[src/rtl/rr_mux_arb.sv]
// N-channel registered selector: fixed-select or round-robin arbitration into a
// one-deep valid/ready output register, with a transfer counter.
module rr_mux_arb #(
  parameter int WIDTH  = 32,
  parameter int NUM_CH = 8,
  parameter int SEL_W  = 3,
  parameter int CNT_W  = 16
) (
  input  logic                    clk,
  input  logic                    rst_n,
  input  logic                    mode,
  input  logic [SEL_W-1:0]        select,
  input  logic [NUM_CH*WIDTH-1:0] in_data,
  input  logic [NUM_CH-1:0]       in_valid,
  output logic [NUM_CH-1:0]       in_ready,
  output logic [WIDTH-1:0]        out_data,
  output logic [SEL_W-1:0]        out_ch,
  output logic                    out_valid,
  input  logic                    out_ready,
  output logic [CNT_W-1:0]        xfer_cnt
);

  logic [SEL_W-1:0] rr_ptr;
  logic [SEL_W-1:0] gnt_ch;
  logic             gnt_vld;
  logic             load_en;
  logic             xfer;

  assign load_en = !out_valid || out_ready;

  always_comb begin
    int idx;
    gnt_ch  = '0;
    gnt_vld = 1'b0;
    idx     = 0;
    if (!mode) begin
      // out-of-range select must not index in_valid
      if ({{(32-SEL_W){1'b0}}, select} < NUM_CH) begin
        gnt_ch  = select;
        gnt_vld = in_valid[select];
      end
    end else begin
      // scan from farthest to nearest so the nearest valid channel after rr_ptr wins
      for (int off = NUM_CH; off >= 1; off--) begin
        idx = (int'(rr_ptr) + off) % NUM_CH;
        if (in_valid[idx]) begin
          gnt_ch  = SEL_W'(idx);
          gnt_vld = 1'b1;
        end
      end
    end
  end

  assign xfer = gnt_vld && load_en;

  for (genvar i = 0; i < NUM_CH; i++) begin : g_rdy
    assign in_ready[i] = xfer && (gnt_ch == SEL_W'(i));
  end

  always_ff @(posedge clk or negedge rst_n) begin
    if (!rst_n) begin
      out_valid <= 1'b0;
      out_data  <= '0;
      out_ch    <= '0;
      xfer_cnt  <= '0;
      rr_ptr    <= SEL_W'(NUM_CH - 1);
    end else if (xfer) begin
      out_data  <= in_data[gnt_ch*WIDTH +: WIDTH];
      out_ch    <= gnt_ch;
      out_valid <= 1'b1;
      rr_ptr    <= gnt_ch;
      xfer_cnt  <= xfer_cnt + 1'b1;
    end else if (out_ready) begin
      out_valid <= 1'b0;
    end
  end

endmodule

[config.mk]
export PLATFORM = ihp-sg13g2
export DESIGN_NAME = rr_mux_arb
export DESIGN_NICKNAME = d
export VERILOG_FILES = /design/src/rtl/rr_mux_arb.sv
export SDC_FILE = /design/constraint.sdc
export NUM_CORES = 1
export LEC_CHECK = 0
export BUFFER_PORTS_ARGS = -buffer_cell sg13g2_buf_1
export CAP_MARGIN = 40
export CORE_MARGIN = 20
export CORE_UTILIZATION = 53
export CTS_BUF_LIST = sg13g2_buf_8 sg13g2_buf_16
export DETAILED_ROUTE_END_ITERATION = 10
export PLACE_DENSITY = 0.89
export SKIP_LAST_GASP = 1
export SYNTH_ARGS = -nofsm -noshare
export SYNTH_HDL_FRONTEND = slang
export SYNTH_SLANG_ARGS = --single-unit
[constraint.sdc]
create_clock -name clk -period 4.3 [get_ports clk]
set_input_delay 0.215 -clock clk [delete_from_list [all_inputs] [get_ports clk]]
set_output_delay 0.215 -clock clk [all_outputs]
set_load 0.01 [all_outputs]
[ihp-sg13g2_excerpts/config.mk]
# From ihp-sg13g2/config.mk (excerpt)
# A value set with ?= is a default, which the design's own settings replace.
export DONT_USE_CELLS += \
sg13g2_lgcp_1 \
sg13g2_sighold \
sg13g2_slgcp_1 \
sg13g2_dfrbp_2
export IO_PLACER_V ?= Metal2
export IO_PLACER_H ?= Metal3
export CORE_MARGIN ?= 17.5
export PLACE_DENSITY ?= 0.65
export MIN_ROUTING_LAYER    ?= Metal2
export MAX_ROUTING_LAYER    ?= Metal5
[ihp-sg13g2_excerpts/tech.lef]
# From ihp-sg13g2/lef/sg13g2_tech.lef (excerpt)
LAYER Metal1
  TYPE ROUTING ;
  DIRECTION HORIZONTAL ;
  PITCH 0.42 ;
  WIDTH 0.16 ;
END Metal1
LAYER Metal2
  TYPE ROUTING ;
  DIRECTION VERTICAL ;
  PITCH 0.48 ;
  WIDTH 0.20 ;
END Metal2
LAYER Metal3
  TYPE ROUTING ;
  DIRECTION HORIZONTAL ;
  PITCH 0.42 ;
  WIDTH 0.20 ;
END Metal3
LAYER Metal4
  TYPE ROUTING ;
  DIRECTION VERTICAL ;
  PITCH 0.48 ;
  WIDTH 0.20 ;
END Metal4
LAYER Metal5
  TYPE ROUTING ;
  DIRECTION HORIZONTAL ;
  PITCH 0.42 ;
  WIDTH 0.20 ;
END Metal5
# From ihp-sg13g2/lef/sg13g2_stdcell.lef (excerpt)
SITE CoreSite
  CLASS CORE ;
  SIZE 0.48 BY 3.78 ;
END CoreSite
[ihp-sg13g2_excerpts/setRC.tcl]
# From ihp-sg13g2/setRC.tcl (excerpt)
# kohm/um and pF/um, for estimates until the routed wires are extracted.
set_layer_rc -layer Metal2 -resistance 2.53519E-03 -capacitance 1.69121E-04
set_layer_rc -layer Metal3 -resistance 1.54329E-03 -capacitance 1.82832E-04
set_layer_rc -layer Metal4 -resistance 6.31424E-04 -capacitance 1.66454E-04
set_layer_rc -layer Metal5 -resistance 6.84051E-04 -capacitance 8.57431E-05
set_wire_rc -signal -resistance 2.07259E-03 -capacitance 1.73072E-04
set_wire_rc -clock -resistance 2.48603E-03 -capacitance 1.44812E-04
[ihp-sg13g2_excerpts/cells.lib]
/* An excerpt, not the whole library; the values are those that the flow read. Cells: for some kinds
   of gate, the type with the most total area after synthesis of run 1. It also covers part of the
   worst setup path after synthesis of run 1. Some of that path's arcs have their delay table, with
   only the index points near the path's slews and loads. The other tables are samples, cut to their
   first index points. Other cells, attributes and tables are omitted. */
/* ihp-sg13g2/lib/sg13g2_stdcell_typ_1p20V_25C.lib */
library (sg13g2_stdcell_typ_1p20V_25C) {
  delay_model : table_lookup;
  capacitive_load_unit (1,pf);
  leakage_power_unit : "1pW";
  time_unit : "1ns";
  voltage_unit : "1V";
  input_threshold_pct_fall : 50;
  input_threshold_pct_rise : 50;
  nom_temperature : 25;
  nom_voltage : 1.2;
  output_threshold_pct_fall : 50;
  output_threshold_pct_rise : 50;
  slew_lower_threshold_pct_fall : 20;
  slew_lower_threshold_pct_rise : 20;
  slew_upper_threshold_pct_fall : 80;
  slew_upper_threshold_pct_rise : 80;
  operating_conditions (sg13g2_stdcell_typ_1p20V_25C) {
    process : 1;
    temperature : 25;
    voltage : 1.2;
  }
  power_lut_template (POWER_7x7ds1) {
    variable_1 : input_transition_time;
    variable_2 : total_output_net_capacitance;
  }
  lu_table_template (TIMING_DELAY_7x7ds1) {
    variable_1 : input_net_transition;
    variable_2 : total_output_net_capacitance;
  }
  power_lut_template (passive_POWER_7x1ds1) {
    variable_1 : input_transition_time;
  }
  cell (sg13g2_and2_1) {
    area : 9.072;
    pin (X) {
      direction : "output";
      function : "(A*B)";
      timing () {
        related_pin : "A";
        timing_sense : positive_unate;
        timing_type : combinational;
        cell_fall (TIMING_DELAY_7x7ds1) {
          index_1 ("0.0186, 0.0966");
          index_2 ("0.001, 0.0234");
          values ( \
            "0.0563805, 0.112298", \
            "0.0899375, 0.147249" \
          );
        }
      }
    }
    pin (A) {
      direction : "input";
      capacitance : 0.00254256;
    }
    pin (B) {
      direction : "input";
      capacitance : 0.00253612;
    }
  }
  cell (sg13g2_buf_16) {
    area : 45.36;
    cell_leakage_power : 1385.39;
    pin (X) {
      direction : "output";
      function : "A";
      timing () {
        related_pin : "A";
        timing_sense : positive_unate;
        timing_type : combinational;
        cell_rise (TIMING_DELAY_7x7ds1) {
          index_1 ("0.0186, 0.0966");
          index_2 ("0.001, 0.3744");
          values ( \
            "0.0559696, 0.129942", \
            "0.09361, 0.168776" \
          );
        }
      }
    }
    pin (A) {
      direction : "input";
      capacitance : 0.0170499;
    }
  }
  cell (sg13g2_dfrbpq_1) {
    area : 48.9888;
    cell_leakage_power : 510.516;
    pin (Q) {
      direction : "output";
      function : "IQ";
    }
    pin (CLK) {
      direction : "input";
      capacitance : 0.00276968;
      internal_power () {
        rise_power (passive_POWER_7x1ds1) {
          index_1 ("0.0186, 0.0966");
          values ( \
            "0.0110468, 0.0106605" \
          );
        }
      }
    }
    pin (D) {
      direction : "input";
      capacitance : 0.00141962;
    }
    pin (RESET_B) {
      direction : "input";
      capacitance : 0.00508666;
    }
    ff (IQ,IQN) {
      clear : "RESET_B'";
      clocked_on : "CLK";
      next_state : "D";
    }
  }
  cell (sg13g2_mux2_1) {
    area : 18.144;
    cell_leakage_power : 246.339;
    pin (X) {
      direction : "output";
      function : "(!S*A0)+(S*A1)";
      timing () {
        related_pin : "A1";
        timing_sense : positive_unate;
        timing_type : combinational;
        cell_fall (TIMING_DELAY_7x7ds1) {
          index_1 ("0.0186, 0.0966");
          index_2 ("0.001, 0.0234");
          values ( \
            "0.0969935, 0.171768", \
            "0.128675, 0.204437" \
          );
        }
      }
      internal_power () {
        related_pin : "S";
        rise_power (POWER_7x7ds1) {
          index_1 ("0.0186, 0.0966, 0.174");
          index_2 ("0.001, 0.0234, 0.039");
          values ( \
            "0.00907677, 0.00945737, 0.00948487", \
            "0.00898543, 0.00934673, 0.00940513", \
            "0.00895423, 0.00924473, 0.00930633" \
          );
        }
      }
    }
    pin (A0) {
      direction : "input";
      capacitance : 0.00278055;
    }
    pin (A1) {
      direction : "input";
      capacitance : 0.00288461;
    }
    pin (S) {
      direction : "input";
      capacitance : 0.00505031;
    }
  }
  cell (sg13g2_nand2_1) {
    area : 7.2576;
    cell_leakage_power : 81.2456;
    pin (Y) {
      direction : "output";
      function : "!(A*B)";
    }
    pin (A) {
      direction : "input";
      capacitance : 0.00288593;
    }
    pin (B) {
      direction : "input";
      capacitance : 0.00297812;
    }
  }
  cell (sg13g2_nand2_2) {
    area : 10.8864;
    pin (Y) {
      direction : "output";
      function : "!(A*B)";
      timing () {
        related_pin : "A";
        timing_sense : negative_unate;
        timing_type : combinational;
        cell_fall (TIMING_DELAY_7x7ds1) {
          index_1 ("0.0186, 0.0966");
          index_2 ("0.001, 0.0468");
          values ( \
            "0.027759, 0.128487", \
            "0.0486642, 0.169885" \
          );
        }
      }
    }
    pin (A) {
      direction : "input";
      capacitance : 0.00559162;
    }
    pin (B) {
      direction : "input";
      capacitance : 0.00571313;
    }
  }
  cell (sg13g2_xnor2_1) {
    area : 14.5152;
    cell_leakage_power : 194.767;
    pin (Y) {
      direction : "output";
      function : "!(A^B)";
      timing () {
        related_pin : "B";
        timing_sense : non_unate;
        timing_type : combinational;
        cell_rise (TIMING_DELAY_7x7ds1) {
          index_1 ("0.0186, 0.0966, 0.174");
          index_2 ("0.001, 0.0234");
          values ( \
            "0.04714, 0.18021", \
            "0.0754391, 0.216223", \
            "0.0931871, 0.250497" \
          );
        }
      }
    }
    pin (A) {
      direction : "input";
      capacitance : 0.00562179;
    }
    pin (B) {
      direction : "input";
      capacitance : 0.00508831;
    }
  }
}
# Cells and area after synthesis of run 1, for the excerpt's cell types
[synth_cell_usage] cell_type="mux2_1" count=172 area_um2=3120.8
[synth_cell_usage] cell_type="dfrbpq_1" count=55 area_um2=2694.4
[synth_cell_usage] cell_type="buf_16" count=15 area_um2=680.4
[synth_cell_usage] cell_type="xnor2_1" count=14 area_um2=203.2
[synth_cell_usage] cell_type="nand2_1" count=25 area_um2=181.4
[synth_cell_usage] cell_type="and2_1" count=5 area_um2=45.4
[synth_cell_usage] cell_type="nand2_2" count=3 area_um2=32.7
[synth_cell_usage] cell_type="types not in the excerpt (28)" count=204 area_um2=3305.7
[synth_cell_usage] cell_type="all cells" count=493 area_um2=10263.9

# Slew, load and delay along the worst setup path after synthesis of run 1
# No wires, ideal clock.
[synth_path_start] path_kind="reg-to-reg" launch_clk_at_ns=0.0000
[synth_path_arcs] cell_type="dfrbpq_1" pins="CLK to Q" edge_in_out="rise to rise" input_slew_ns=0.0000 fanout=1 output_load_pF=0.0173 arc_delay_ns=0.1948
[synth_path_arcs] cell_type="buf_16" pins="A to X" edge_in_out="rise to rise" input_slew_ns=0.0798 fanout=6 output_load_pF=0.0554 arc_delay_ns=0.0964
[synth_path_arcs] cell_type="nand2_2" pins="A to Y" edge_in_out="rise to fall" input_slew_ns=0.0303 fanout=2 output_load_pF=0.0080 arc_delay_ns=0.0467
[synth_path_arcs] cell_type="xnor2_1" pins="B to Y" edge_in_out="fall to rise" input_slew_ns=0.0381 fanout=5 output_load_pF=0.0229 arc_delay_ns=0.1864
[synth_path_arcs] cell_type="mux2_1" pins="S to X" edge_in_out="rise to fall" input_slew_ns=0.2166 fanout=4 output_load_pF=0.0112 arc_delay_ns=0.2315
[synth_path_arcs] cell_type="and2_1" pins="A to X" edge_in_out="fall to fall" input_slew_ns=0.0587 fanout=2 output_load_pF=0.0058 arc_delay_ns=0.0858
[synth_path_arcs] cell_type="a221oi_1" pins="B1 to Y" edge_in_out="fall to rise" input_slew_ns=0.0298 fanout=1 output_load_pF=0.0031 arc_delay_ns=0.1181
[synth_path_arcs] cell_type="nand3_1" pins="C to Y" edge_in_out="rise to fall" input_slew_ns=0.1087 fanout=1 output_load_pF=0.0036 arc_delay_ns=0.1017
[synth_path_arcs] cell_type="buf_4" pins="A to X" edge_in_out="fall to fall" input_slew_ns=0.0629 fanout=4 output_load_pF=0.0245 arc_delay_ns=0.1001
[synth_path_arcs] cell_type="buf_16" pins="A to X" edge_in_out="fall to fall" input_slew_ns=0.0348 fanout=10 output_load_pF=0.1676 arc_delay_ns=0.1006
[synth_path_arcs] cell_type="buf_16" pins="A to X" edge_in_out="fall to fall" input_slew_ns=0.0472 fanout=10 output_load_pF=0.0500 arc_delay_ns=0.0855
[synth_path_arcs] cell_type="mux2_1" pins="S to X" edge_in_out="fall to fall" input_slew_ns=0.0262 fanout=1 output_load_pF=0.0028 arc_delay_ns=0.1165
[synth_path_arcs] cell_type="mux4_1" pins="A3 to X" edge_in_out="fall to fall" input_slew_ns=0.0342 fanout=1 output_load_pF=0.0028 arc_delay_ns=0.1844
[synth_path_arcs] cell_type="mux2_1" pins="A1 to X" edge_in_out="fall to fall" input_slew_ns=0.0393 fanout=1 output_load_pF=0.0014 arc_delay_ns=0.1068
[synth_path_end] arrival_ns=1.7554 required_ns=4.1782 slack_ns=2.4228

==> load_flow_metrics.sql, run 1 <==
INSERT INTO impl_metrics (metric_group, metric, value, unit) VALUES
('die', 'well_tap_count', '0', ''),
('synthesis', 'post-synth-top-count-cell', 'mux2_1', ''),
('clock_tree', 'worst_setup_hold_path_clk_slew', '0.03', 'ns'),
('hold_path', 'number_of_cells_on_the_worst_hold_path', '3', ''),
('sta', 'final-max-slew-violation-count', '0', ''),
('die', 'std_cell_rows', '36', ''),
('global_routing', 'grt_max_degree', '9', ''),
('sta', 'grt_setup_unrepaired', 'false', ''),
('clock_tree', 'post_cts_hold_buffer_count', '0', ''),
('critical_path', 'crit-reg2reg-launch', 'rr_ptr[1]', ''),
('die', 'pin_count', '331', ''),
('drt', 'drt.antenna.violating_nets', '0', ''),
('sta', 'fin_tns_setup', '0', 'ns'),
('critical_path', 'critPathArrivalTime', '2.95', 'ns'),
('sta', 'finalSetupViolations', '0', ''),
('layout', 'finalInstanceArea', '0.0122', 'sq mm'),
('critical_path', 'crit_family', 'buffers and inverters', ''),
('clock_tree', 'cts_resizes', '0', ''),
('synthesis', 'post_synthesis_cell_type_count', '35', ''),
('clock_tree', 'clock_tree.htree_level_count', '3', ''),
('sta', 'finalHoldWorstSlack', '0.246', 'ns'),
('synthesis', 'syn_inst', '493', ''),
('die', 'initial_utilization', '54.4', '%'),
('synthesis', 'dominant_cell_type_by_area_after_synthesis', 'mux2_1', ''),
('critical_path', 'kind_of_launch_point_of_the_worst_setup_path', 'register', ''),
('sta', 'maxClockFrequency', '345', 'MHz'),
('clock_tree', 'cts_tree', 'built', ''),
('hold_path', 'whs_endpoint', 'out_valid', ''),
('clock_tree', 'master_cell_of_the_clock_root_buffer', 'buf_8', ''),
('synthesis', 'largest_cells_by_area_after_synthesis', 'mux2_1, dfrbpq_1, mux4_1', ''),
('place', 'place.gp.congestion', '0.654', ''),
('critical_path', 'timing.rr.end', 'out_data[15]', ''),
('sta', 'final_period_minus_worst_setup_slack', '2.90', 'ns'),
('clock_tree', 'cts.repair_timing.setup_buffer_count', '0', ''),
('synthesis', 'ys.flop_type', 'dfrbpq_1', ''),
('layout', 'layout.cells.non_filler', '843', ''),
('sta', 'period_share', '67.4', '%'),
('critical_path', 'cp.buffers_inverters', '4', ''),
('power_and_ir_drop', 'ir_drop', '0.00653', 'V'),
('critical_path', 'crit_slowest_cell', 'nand3_1', ''),
('status', 'outcome', 'finished clean', ''),
('synthesis', 'postSynthRegisterBits', '55', ''),
('critical_path', 'worst_path_required_time', '4.35', 'ns'),
('drt', 'route.metal3.wl', '11.3', 'mm'),
('synthesis', 'syn_avg_cell_area', '20.8', 'sq um'),
('drt', 'initial_drc_count', '364', ''),
('drt', 'wl_metal2', '14.8', 'mm'),
('die', 'core_footprint', '0.0189', 'sq mm'),
('synthesis', 'synthTopCellsByCount', 'mux2_1, dfrbpq_1, mux4_1', ''),
('critical_path', 'critical-path-max-stage-delay', '0.32', 'ns'),
('power_and_ir_drop', 'power.density', '341', 'mW/mm^2'),
('place', 'dpl_cell_area', '0.0120', 'sq mm'),
('critical_path', 'timing.critical_path.cells', 'buf_1 -> nand2_2 -> xnor2_1 -> mux2_1 -> and2_1 -> a221oi_1 -> nand3_1 -> buf_1 -> buf_1 -> buf_1 -> mux2_1 -> mux4_1 -> mux2_1', ''),
('global_routing', 'grt_pass1_vias', '5184', ''),
('die', 'die-height', '179', 'microns'),
('synthesis', 'ys_warn_count', '1', ''),
('layout', 'layout.nets', '1115', ''),
('clock_tree', 'cts_buffer_depth', '2', ''),
('clock_tree', 'cts.sinks', '55', ''),
('critical_path', 'critPathMostFrequentCell', 'buf_1', ''),
('layout', 'antenna_cells_inserted', '0', ''),
('drt', 'drt-vias-per-instance', '6.11', ''),
('hold_path', 'hold_path_startpoint', 'out_ready', ''),
('die', 'die_area', '0.0321', 'sq mm'),
('run', 'max-cap-violations', '0', ''),
('critical_path', 'worstPathMaxFanout', '8', ''),
('critical_path', 'regToRegSetupSlack', '1.40', 'ns'),
('global_routing', 'first_pass_grt_wire_length', '38.9', 'mm'),
('drt', 'detailroute.wirelength.metal4', '1.01', 'mm'),
('layout', 'multiInputGateArea', '0.00640', 'sq mm'),
('global_routing', 'grt_antenna_before_repair', '0', '');
==> state kept, by name, indices dropped and copies added, names as in the netlist <==
name	flops
out_data	32
xfer_cnt	16
out_ch	3
rr_ptr	3
out_valid	1
==> area by class of cell <==
class,instances,area share (%)
Sequential cell,55,22.0
Multi-Input combinational cell,375,52.3
Clock buffer,9,1.74
Clock inverter,1,0.0445
Timing Repair Buffer,389,23.1
Inverter,14,0.727
==> metal layers <==
| metal | vias to the layer above | track usage (%) | part of all wire [%] |
|---|---|---|---|
| Metal5 | - | 0 | 0.066 |
| Metal4 | 3 | 0.214 | 3.7 |
| Metal3 | 164 | 16.1 | 42 |
| Metal2 | 2350 | 28.5 | 54 |
| Metal1 | 2631 | - | - |
==> power breakdown <==
group / switching, W / internal, W
sequential: 0.0000886 / 0.00101
combinational: 0.00116 / 0.00163
clock: 0.000120 / 0.000155
==> cell families (layout without fill, tap and decap cells) <==
kind of cell / count (synthesis) / after routing / synth area share [%]
DFF: 55 / 55 / 26.3
xor gates and xnor gates: 19 / 19 / 2.69
buffers and inverters: 63 / 413 / 11.4
muxes: 216 / 216 / 46.7
and+or+nand+nor: 94 / 94 / 7.97
AOI/OAI and AO/OA: 46 / 46 / 4.93
==> worst reg2reg max path, stage by stage (launching register included) <==
cell and delay (ns):
dfrbpq_1 0.29, buf_1 0.23, nand2_2 0.10, xnor2_1 0.24, mux2_1 0.26, and2_1 0.10
a221oi_1 0.12, nand3_1 0.32, buf_1 0.23, buf_1 0.20, buf_1 0.20, mux2_1 0.17
mux4_1 0.19, mux2_1 0.12
==> worst max-delay path by stage <==
stage / startpoint / end / slack, ns / cells after the start
floorplan: rr_ptr[0] / out_data[0] / 2.42 / 13
global placement: rr_ptr[1] / out_data[18] / 1.52 / 13
detailed placement: rr_ptr[1] / out_data[20] / 1.43 / 13
CTS: rr_ptr[1] / out_data[15] / 1.42 / 13
global route: rr_ptr[1] / out_data[18] / 1.23 / 13
finish: rr_ptr[1] / out_data[15] / 1.40 / 13
==> placed cells by master, fill, tap and decap left out, drive strengths merged, types with 4 or more instances in the layout <==
master	instances
nor3	5
or2	4
nor4	4
nand3	12
a22oi	4
mux2	172
o21ai	12
nand2	28
xor2	5
mux4	44
nand2b	5
nor2b	4
and2	6
xnor2	14
inv	15
a21oi	16
buf	398
nor2	20
dfrbpq	55
a221oi	8
a21o	6
==> stage by stage <==
stage	power (W)	util, %	setup slack [ns]
after floorplan	0.00378	-	2.42
after global placement	0.00383	63.6	1.52
after detailed placement	0.00389	63.6	1.43
after CTS	0.00417	64.7	1.42
after global routing	0.00440	64.7	1.23
final	0.00417	64.7	1.40
No activity file was read; power rests on OpenSTA's default activity.
==> run 2, diff against run 1 <==
--- a/config.mk
+++ b/config.mk
@@ -8,10 +8,10 @@
 export BUFFER_PORTS_ARGS = -buffer_cell sg13g2_buf_1
 export CAP_MARGIN = 40
 export CORE_MARGIN = 20
-export CORE_UTILIZATION = 53
+export CORE_UTILIZATION = 44
 export CTS_BUF_LIST = sg13g2_buf_8 sg13g2_buf_16
 export DETAILED_ROUTE_END_ITERATION = 10
-export PLACE_DENSITY = 0.89
+export PLACE_DENSITY = 0.79
 export SKIP_LAST_GASP = 1
 export SYNTH_ARGS = -nofsm -noshare
 export SYNTH_HDL_FRONTEND = slang
==> constraint.sdc (replaced) <==
create_clock -name clk -period 2.3 [get_ports clk]
set_input_delay 0.115 -clock clk [delete_from_list [all_inputs] [get_ports clk]]
set_output_delay 0.115 -clock clk [all_outputs]
set_load 0.01 [all_outputs]
==> load_flow_metrics.sql, run 2 (synthesis results as in run 1) <==
INSERT INTO impl_metrics (metric_group, metric, value, unit) VALUES
('die', 'die_area', '0.0371', 'sq mm'),
('critical_path', 'crit_family', 'multiplexers', ''),
('layout', 'mostFrequentLayoutCell', 'buf_1', ''),
('clock_tree', 'clock_latency', '0.17', 'ns'),
('power_and_ir_drop', 'power.net_switching', '0.00270', 'W'),
('place', 'place.gp.congestion', '0.649', ''),
('drt', 'drt_drc_violations_left', '0', ''),
('critical_path', 'worstSetupEndpointType', 'register', ''),
('global_routing', 'globalRouteTotalUtil', '9.89', '%'),
('global_routing', 'grt_antenna_before_repair', '0', ''),
('layout', 'post_route_cells_drive_above_1_share', '8.02', '%'),
('die', 'pin_count', '331', ''),
('drt', 'routed_wire_length_per_instance', '33.2', 'microns'),
('die', 'die-height', '193', 'microns'),
('sta', 'final_period_minus_worst_setup_slack', '2.18', 'ns'),
('sta', 'period_share', '94.6', '%'),
('critical_path', 'critPathArrivalTime', '2.23', 'ns'),
('clock_tree', 'cts_buffer_depth', '2', ''),
('sta', 'drv_fanout', '0', ''),
('sta', 'final-max-slew-violation-count', '0', ''),
('critical_path', 'kind_of_launch_point_of_the_worst_setup_path', 'register', ''),
('layout', 'layout.nets', '1145', ''),
('global_routing', 'gr_overflow_total', '0', ''),
('place', 'dp.final_hpwl', '25.6', 'mm'),
('layout', 'antenna_cells_inserted', '0', ''),
('hold_path', 'hold_path_startpoint', 'out_ready', ''),
('place', 'dp_slack', '0.00913', 'ns'),
('clock_tree', 'post_cts_hold_buffer_count', '0', ''),
('power_and_ir_drop', 'power.density', '658', 'mW/mm^2'),
('die', 'die_w', '193', 'microns'),
('global_routing', 'grt_max_degree', '9', ''),
('layout', 'layout.cells.most_common_list', 'buf_1, mux2_1, dfrbpq_1, mux4_1, nand2_1', ''),
('global_routing', 'first_pass_grt_wire_length', '41.0', 'mm'),
('clock_tree', 'clock_tree.htree_level_count', '3', ''),
('power_and_ir_drop', 'power.clock.fraction', '6.1', '%'),
('sta', 'finalSetupViolations', '0', ''),
('critical_path', 'crit-reg2reg-launch', 'rr_ptr[1]', ''),
('sta', 'grt_setup_unrepaired', 'true', ''),
('place', 'io_buffers', '330', ''),
('critical_path', 'worst_path_required_time', '2.36', 'ns'),
('power_and_ir_drop', 'intPower', '0.00571', 'W'),
('clock_tree', 'cts_buffers', '9', ''),
('sta', 'fin_skew', '0.00433', 'ns'),
('critical_path', 'critical-path-max-stage-delay', '0.23', 'ns'),
('power_and_ir_drop', 'netSwitchingFraction', '32.1', '%'),
('drt', 'routed-via-count', '5146', ''),
('drt', 'initial_drc_count', '297', ''),
('critical_path', 'worstPathMaxFanout', '8', ''),
('layout', 'largest_reg_flops', '32', ''),
('place', 'dp.cells', '853', ''),
('clock_tree', 'worst_setup_hold_path_clk_slew', '0.03', 'ns'),
('status', 'outcome', 'finished clean', ''),
('critical_path', 'timing.setup.critical_path_class', 'reg2reg', ''),
('power_and_ir_drop', 'ir_drop', '0.00862', 'V'),
('critical_path', 'cp.buffers_inverters', '7', ''),
('sta', 'worst-slew-pin-transition', '0.261', 'ns'),
('layout', 'layout.cells.non_filler', '873', ''),
('drt', 'drt-pass1-iter-count', '4', ''),
('clock_tree', 'cts_tree', 'built', ''),
('sta', 'finalWorstSetupSlack', '0.125', 'ns'),
('clock_tree', 'cts.sinks', '55', ''),
('hold_path', 'holdCritPathClass', 'in2reg', ''),
('layout', 'registers.top_by_ff_count', 'out_data', ''),
('die', 'std_cell_rows', '39', ''),
('die', 'core_footprint', '0.0224', 'sq mm'),
('critical_path', 'cp-startpoint', 'rr_ptr[1]', ''),
('die', 'well_tap_count', '0', ''),
('drt', 'drt.antenna.violating_nets', '0', ''),
('critical_path', 'timing.critical_path.cells', 'buf_8 -> buf_2 -> mux4_1 -> inv_1 -> mux2_1 -> a221oi_1 -> o21ai_1 -> nand3_1 -> buf_4 -> buf_2 -> buf_4 -> buf_4 -> mux2_1 -> mux4_1 -> mux2_1', ''),
('run', 'max-cap-violations', '0', ''),
('layout', 'biggest_registers_after_layout', 'out_data (32), xfer_cnt (16)', ''),
('drt', 'drt-vias-per-instance', '5.89', ''),
('global_routing', 'grt_pass1_vias', '5432', ''),
('power_and_ir_drop', 'p_comb_share', '69.6', '%'),
('critical_path', 'crit_slowest_cell', 'dfrbpq_2', ''),
('drt', 'detail_route.wirelength', '28.9', 'mm'),
('sta', 'hold_viol_final', '0', ''),
('die', 'initial_utilization', '45.8', '%'),
('sta', 'relSlewSlack', '89.6', '%'),
('power_and_ir_drop', 'cellLeakagePower', '681', 'nW'),
('clock_tree', 'master_cell_of_the_clock_root_buffer', 'buf_8', ''),
('sta', 'maxClockFrequency', '460', 'MHz'),
('layout', 'area_growth_syn_to_layout', '24.6', '%'),
('power_and_ir_drop', 'seq_power_share', '24.3', '%');
==> run 2: changes by cell type in the layout (fill, tap and decap cells not counted), moves of 2 or more <==
cell      delta
buf_4       +17
dfrbpq_1     -2
dfrbpq_2     +2
buf_1       -16
buf_2       +18
buf_8       +11
==> run 2: power groups by stage <==
| stage | sequential (W) | combinational (W) | clock (W) |
|---|---|---|---|
| 2_1_floorplan | 0.00208 | 0.00498 | 0 |
| 3_3_place_gp | 0.00205 | 0.00557 | 0 |
| 3_5_place_dp | 0.00205 | 0.00567 | 0 |
| 4_1_cts | 0.00205 | 0.00567 | 0.000528 |
| 5_1_grt | 0.00208 | 0.00620 | 0.000561 |
| 6_report | 0.00205 | 0.00585 | 0.000514 |
==> run 2: timing repair <==
action                     4_1_cts  5_1_grt
resized for setup                3       18
pin swaps                        0        5
hold endpoints to repair         0        0
setup buffers                    0       10
setup endpoints to repair        8       40
==> run 2: tightest hold or removal path: cells and delay by family <==
kind	cells	cell delay, ns
simple gates	2	0.12
buf+inv	1	0.05
==> run 2: path summary, 6_finish.rpt <==
path,endpoint,slack [ns],cells past startpoint
setup / recovery,out_data[18],0.12,15
hold / removal,out_valid,0.15,3
setup reg to reg,out_data[18],0.12,15
hold reg to reg,xfer_cnt[15],0.28,1
max in group asynchronous,out_valid,1.50,3
min in group asynchronous,out_data[6],0.30,1
==> run 2: layer usage <==
metal | global-route usage [%] | vias to the layer above | wire length [microns]
Metal1 | - | 2683 | -
Metal4 | 0.121 | 0 | 694
Metal3 | 15.3 | 110 | 12300
Metal2 | 25.3 | 2353 | 16000
Metal5 | 0 | - | 0
==> run 2: area by class of cell <==
type | instances | area (sq um)
clock inverters | 1 | 5.44
clock buffers | 9 | 212
fillers | 1240 | 9650
repair buffers | 419 | 3380
inverters | 14 | 88.9
multi-input cells | 375 | 6400
flip-flops and latches | 55 | 2700
==> run 2: stage by stage <==
| stage | cell area [sq um] | hold WS [ns] | utilization [%] | TNS, ns | total power (W) |
|---|---|---|---|---|---|
| final | 12800 | 0.155 | 57.0 | 0 | 0.00841 |
| after global routing | 12800 | 0.157 | 57.0 | -0.0368 | 0.00884 |
| after CTS | 12600 | 0.140 | 56.3 | 0 | 0.00825 |
| after detailed placement | 12400 | 0.273 | 55.3 | 0 | 0.00772 |
| after global placement | 12400 | 0.278 | 55.3 | 0 | 0.00761 |
| after floorplan | 10300 | 0.212 | - | 0 | 0.00707 |
==> run 3, diff against run 2 <==
--- a/config.mk
+++ b/config.mk
@@ -5,13 +5,14 @@
 export SDC_FILE = /design/constraint.sdc
 export NUM_CORES = 1
 export LEC_CHECK = 0
+export ABC_AREA = 1
 export BUFFER_PORTS_ARGS = -buffer_cell sg13g2_buf_1
 export CAP_MARGIN = 40
 export CORE_MARGIN = 20
-export CORE_UTILIZATION = 44
+export CORE_UTILIZATION = 45
 export CTS_BUF_LIST = sg13g2_buf_8 sg13g2_buf_16
 export DETAILED_ROUTE_END_ITERATION = 10
-export PLACE_DENSITY = 0.79
+export PLACE_DENSITY = 0.8
 export SKIP_LAST_GASP = 1
 export SYNTH_ARGS = -nofsm -noshare
 export SYNTH_HDL_FRONTEND = slang
==> load_flow_metrics.sql, run 3 <==
INSERT INTO impl_metrics (metric_group, metric, value, unit) VALUES
('drt', 'drt-pass1-iter-count', '5', ''),
('clock_tree', 'clock_latency', '0.18', 'ns'),
('synthesis', 'compound_cell_area_share_of_the_yosys_netlist', '8.85', '%'),
('drt', 'drt.antenna.violating_nets', '0', ''),
('drt', 'detail_route.wirelength', '34.2', 'mm'),
('synthesis', 'syn_inst', '904', ''),
('die', 'die_area', '0.0369', 'sq mm'),
('clock_tree', 'cts_tree', 'built', ''),
('sta', 'finalSetupViolations', '0', ''),
('synthesis', 'post_synthesis_cell_type_count', '30', ''),
('critical_path', 'critical-path-max-stage-delay', '0.20', 'ns'),
('status', 'outcome', 'finished clean', ''),
('global_routing', 'grt_antenna_before_repair', '0', ''),
('critical_path', 'critPathArrivalTime', '2.09', 'ns'),
('clock_tree', 'cts_buffers', '9', ''),
('die', 'initial_utilization', '46.6', '%'),
('layout', 'layout.cells.most_common_list', 'buf_1, nand2_1, nand3_1, nor2b_1, a21oi_1', ''),
('die', 'die_w', '192', 'microns'),
('critical_path', 'worstPathMaxFanout', '8', ''),
('synthesis', 'synth.top_cell.area_share', '25.9', '%'),
('drt', 'initial_drc_count', '402', ''),
('critical_path', 'crit_slowest_cell', 'dfrbpq_2', ''),
('layout', 'final.fill_count', '1347', ''),
('synthesis', 'yosys.area_share.xor_xnor', '2.37', '%'),
('sta', 'final_period_minus_worst_setup_slack', '2.21', 'ns'),
('critical_path', 'critPathMostFrequentCell', 'nand2_2', ''),
('clock_tree', 'clock_tree.htree_level_count', '3', ''),
('sta', 'final-max-slew-violation-count', '0', ''),
('critical_path', 'crit_family', 'simple AND/OR/NAND/NOR gates', ''),
('layout', 'largest_reg_flops', '32', ''),
('place', 'dp.final_hpwl', '29.5', 'mm'),
('drt', 'routed_wire_length_per_instance', '26.1', 'microns'),
('synthesis', 'synth_simple_gate_area_share', '51.5', '%'),
('hold_path', 'holdCritPathClass', 'in2reg', ''),
('synthesis', 'largest_cells_by_area_after_synthesis', 'dfrbpq_1, nand2_1, nand3_1', ''),
('synthesis', 'dominant_cell_type_by_area_after_synthesis', 'dfrbpq_1', ''),
('global_routing', 'grt_pass1_vias', '7112', ''),
('global_routing', 'globalRouteTotalUtil', '12.0', '%'),
('sta', 'worst-slew-pin-transition', '0.251', 'ns'),
('global_routing', 'grt_max_degree', '9', ''),
('sta', 'fin_skew', '0.00341', 'ns'),
('sta', 'maxClockFrequency', '453', 'MHz'),
('drt', 'drt_drc_violations_left', '0', ''),
('synthesis', 'postSynthRegisterBits', '55', ''),
('synthesis', 'synthTopCellsByCount', 'nand2_1, nand3_1, nor2b_1', ''),
('layout', 'mostFrequentLayoutCell', 'buf_1', ''),
('run', 'max-cap-violations', '0', ''),
('place', 'io_buffers', '330', ''),
('sta', 'finalHoldWorstSlack', '0.150', 'ns'),
('clock_tree', 'cts.sinks', '55', ''),
('layout', 'finish.utilization', '59.7', '%'),
('critical_path', 'cp-startpoint', 'rr_ptr[0]', ''),
('synthesis', 'post-synth-top-count-cell', 'nand2_1', ''),
('critical_path', 'kind_of_launch_point_of_the_worst_setup_path', 'register', ''),
('sta', 'relSlewSlack', '90.0', '%'),
('synthesis', 'synth_area', '0.0104', 'sq mm'),
('drt', 'drt-vias-per-instance', '5.45', ''),
('sta', 'period_share', '96.0', '%'),
('clock_tree', 'worst_setup_hold_path_clk_slew', '0.03', 'ns'),
('global_routing', 'first_pass_grt_wire_length', '49.7', 'mm'),
('place', 'place.gp.congestion', '0.648', ''),
('drt', 'routed-via-count', '7139', ''),
('die', 'std_cell_rows', '39', ''),
('synthesis', 'ys_warn_count', '1', ''),
('synthesis', 'synth_fp_nets', '1175', ''),
('critical_path', 'crit-reg2reg-launch', 'rr_ptr[0]', ''),
('layout', 'post_route_cells_drive_above_1_share', '12.4', '%'),
('hold_path', 'hold_path_startpoint', 'out_ready', ''),
('die', 'pin_count', '331', ''),
('layout', 'antenna_cells_inserted', '0', ''),
('layout', 'biggest_registers_after_layout', 'out_data (32), xfer_cnt (16)', ''),
('critical_path', 'cp.buffers_inverters', '7', ''),
('critical_path', 'timing.setup.critical_path_class', 'reg2out', ''),
('layout', 'area_growth_syn_to_layout', '28.2', '%'),
('place', 'dp_slack', '-0.0293', 'ns'),
('sta', 'grt_setup_unrepaired', 'true', ''),
('synthesis', 'syn_avg_cell_area', '11.5', 'sq um'),
('die', 'die-height', '192', 'microns'),
('clock_tree', 'cts_buffer_depth', '2', ''),
('layout', 'layout.nets', '1583', ''),
('sta', 'finalWorstSetupSlack', '0.0920', 'ns'),
('die', 'core_footprint', '0.0224', 'sq mm'),
('sta', 'hold_viol_final', '0', ''),
('layout', 'registers.top_by_ff_count', 'out_data', ''),
('synthesis', 'main_combinational_cell_family_by_area_after_synthesis', 'simple AND/OR/NAND/NOR gates', ''),
('sta', 'drv_fanout', '0', ''),
('clock_tree', 'master_cell_of_the_clock_root_buffer', 'buf_8', ''),
('die', 'well_tap_count', '0', ''),
('critical_path', 'worstSetupEndpointType', 'primary output', ''),
('synthesis', 'ys.flop_type', 'dfrbpq_1', ''),
('critical_path', 'worst_path_required_time', '2.18', 'ns'),
('critical_path', 'timing.critical_path.cells', 'buf_8 -> buf_2 -> nand2_1 -> nand3_1 -> nand2_2 -> nor2_2 -> nor2_2 -> buf_1 -> nand2_1 -> a21oi_2 -> nand2_1 -> nand2_2 -> nand2_2 -> nand2_2 -> a21oi_2 -> nor2_2 -> buf_8 -> inv_8 -> buf_8 -> nor2_1 -> buf_2', ''),
('synthesis', 'yosysSeqAreaShare', '25.9', '%'),
('global_routing', 'gr_overflow_total', '0', ''),
('synthesis', 'synthMuxAreaShare', '0', '%');
-- run 3: layer usage --
layer	share of wire [%]	up-vias	global-route usage (%)	routed length (microns)
Metal4	4.0	7	0.134	1360
Metal2	48	3196	28.2	16400
Metal3	48	214	20.6	16400
Metal1	-	3722	-	-
Metal5	0.18	-	0	60
-- run 3: cell type report --
cell class	count	area [sq um]	area share [%]
Timing Repair Buffer	452	3630	27.2
Sequential cell	55	2700	20.2
Inverter	35	216	1.62
Clock buffer	9	212	1.59
Clock inverter	1	5.44	0.0408
Multi-Input combinational cell	759	6590	49.4
-- run 3: worst register-to-register path, stage delays in order (launching register included) --
cell and delay (ns):
dfrbpq_2 0.20, buf_8 0.09, buf_2 0.09, nand2_1 0.05, nand3_1 0.12, nand2_2 0.08
nor2_2 0.05, nor2_2 0.11, buf_1 0.11, nand2_1 0.08, a21oi_2 0.07, nand2_1 0.07
nand2_2 0.04, nand2_2 0.04, nand2_2 0.04, a21oi_2 0.11, nand2_2 0.08, buf_4 0.10
buf_8 0.08, buf_1 0.12, nor2b_1 0.05, a21oi_1 0.10, nand2_1 0.08, nand3_1 0.05
nand2_1 0.05
-- run 3: logic make-up after synthesis --
kind of cell / Yosys count
flip-flops: 55
XOR/XNOR: 17
buffers and inverters: 90
AND/OR/NAND/NOR: 645
AO/OA/AOI/OAI: 97
-- run 3: through the flow --
step           instances  cell area [sq um]  setup TNS [ns]
2_1_floorplan        904              10400               0
3_3_place_gp        1271              12700               0
3_5_place_dp        1271              12700         -0.0478
4_1_cts             1282              12900               0
5_1_grt             1311              13400          -0.396
6_report            1311              13400               0
-- run 3: timing repair --
action / in CTS / in global routing
setup buffers: 1 / 29
setup endpoints to repair: 27 / 42
pin swaps: 1 / 14
gates resized for setup: 4 / 48
hold buffers: 0 / 0
-- run 3: worst paths after layout --
check / to / slack [ns] / cells after the start
setup / recovery: in_ready[2] / 0.09 / 21
hold reg to reg: xfer_cnt[15] / 0.28 / 1
hold / removal: out_valid / 0.15 / 3
setup reg to reg: out_data[18] / 0.10 / 24
min in group asynchronous: out_data[26] / 0.26 / 1
max in group asynchronous: xfer_cnt[3] / 1.33 / 4
Power of run 3 is not shown: default switching activity piles up to over one toggle a cycle in this logic, so the estimate is an artifact.
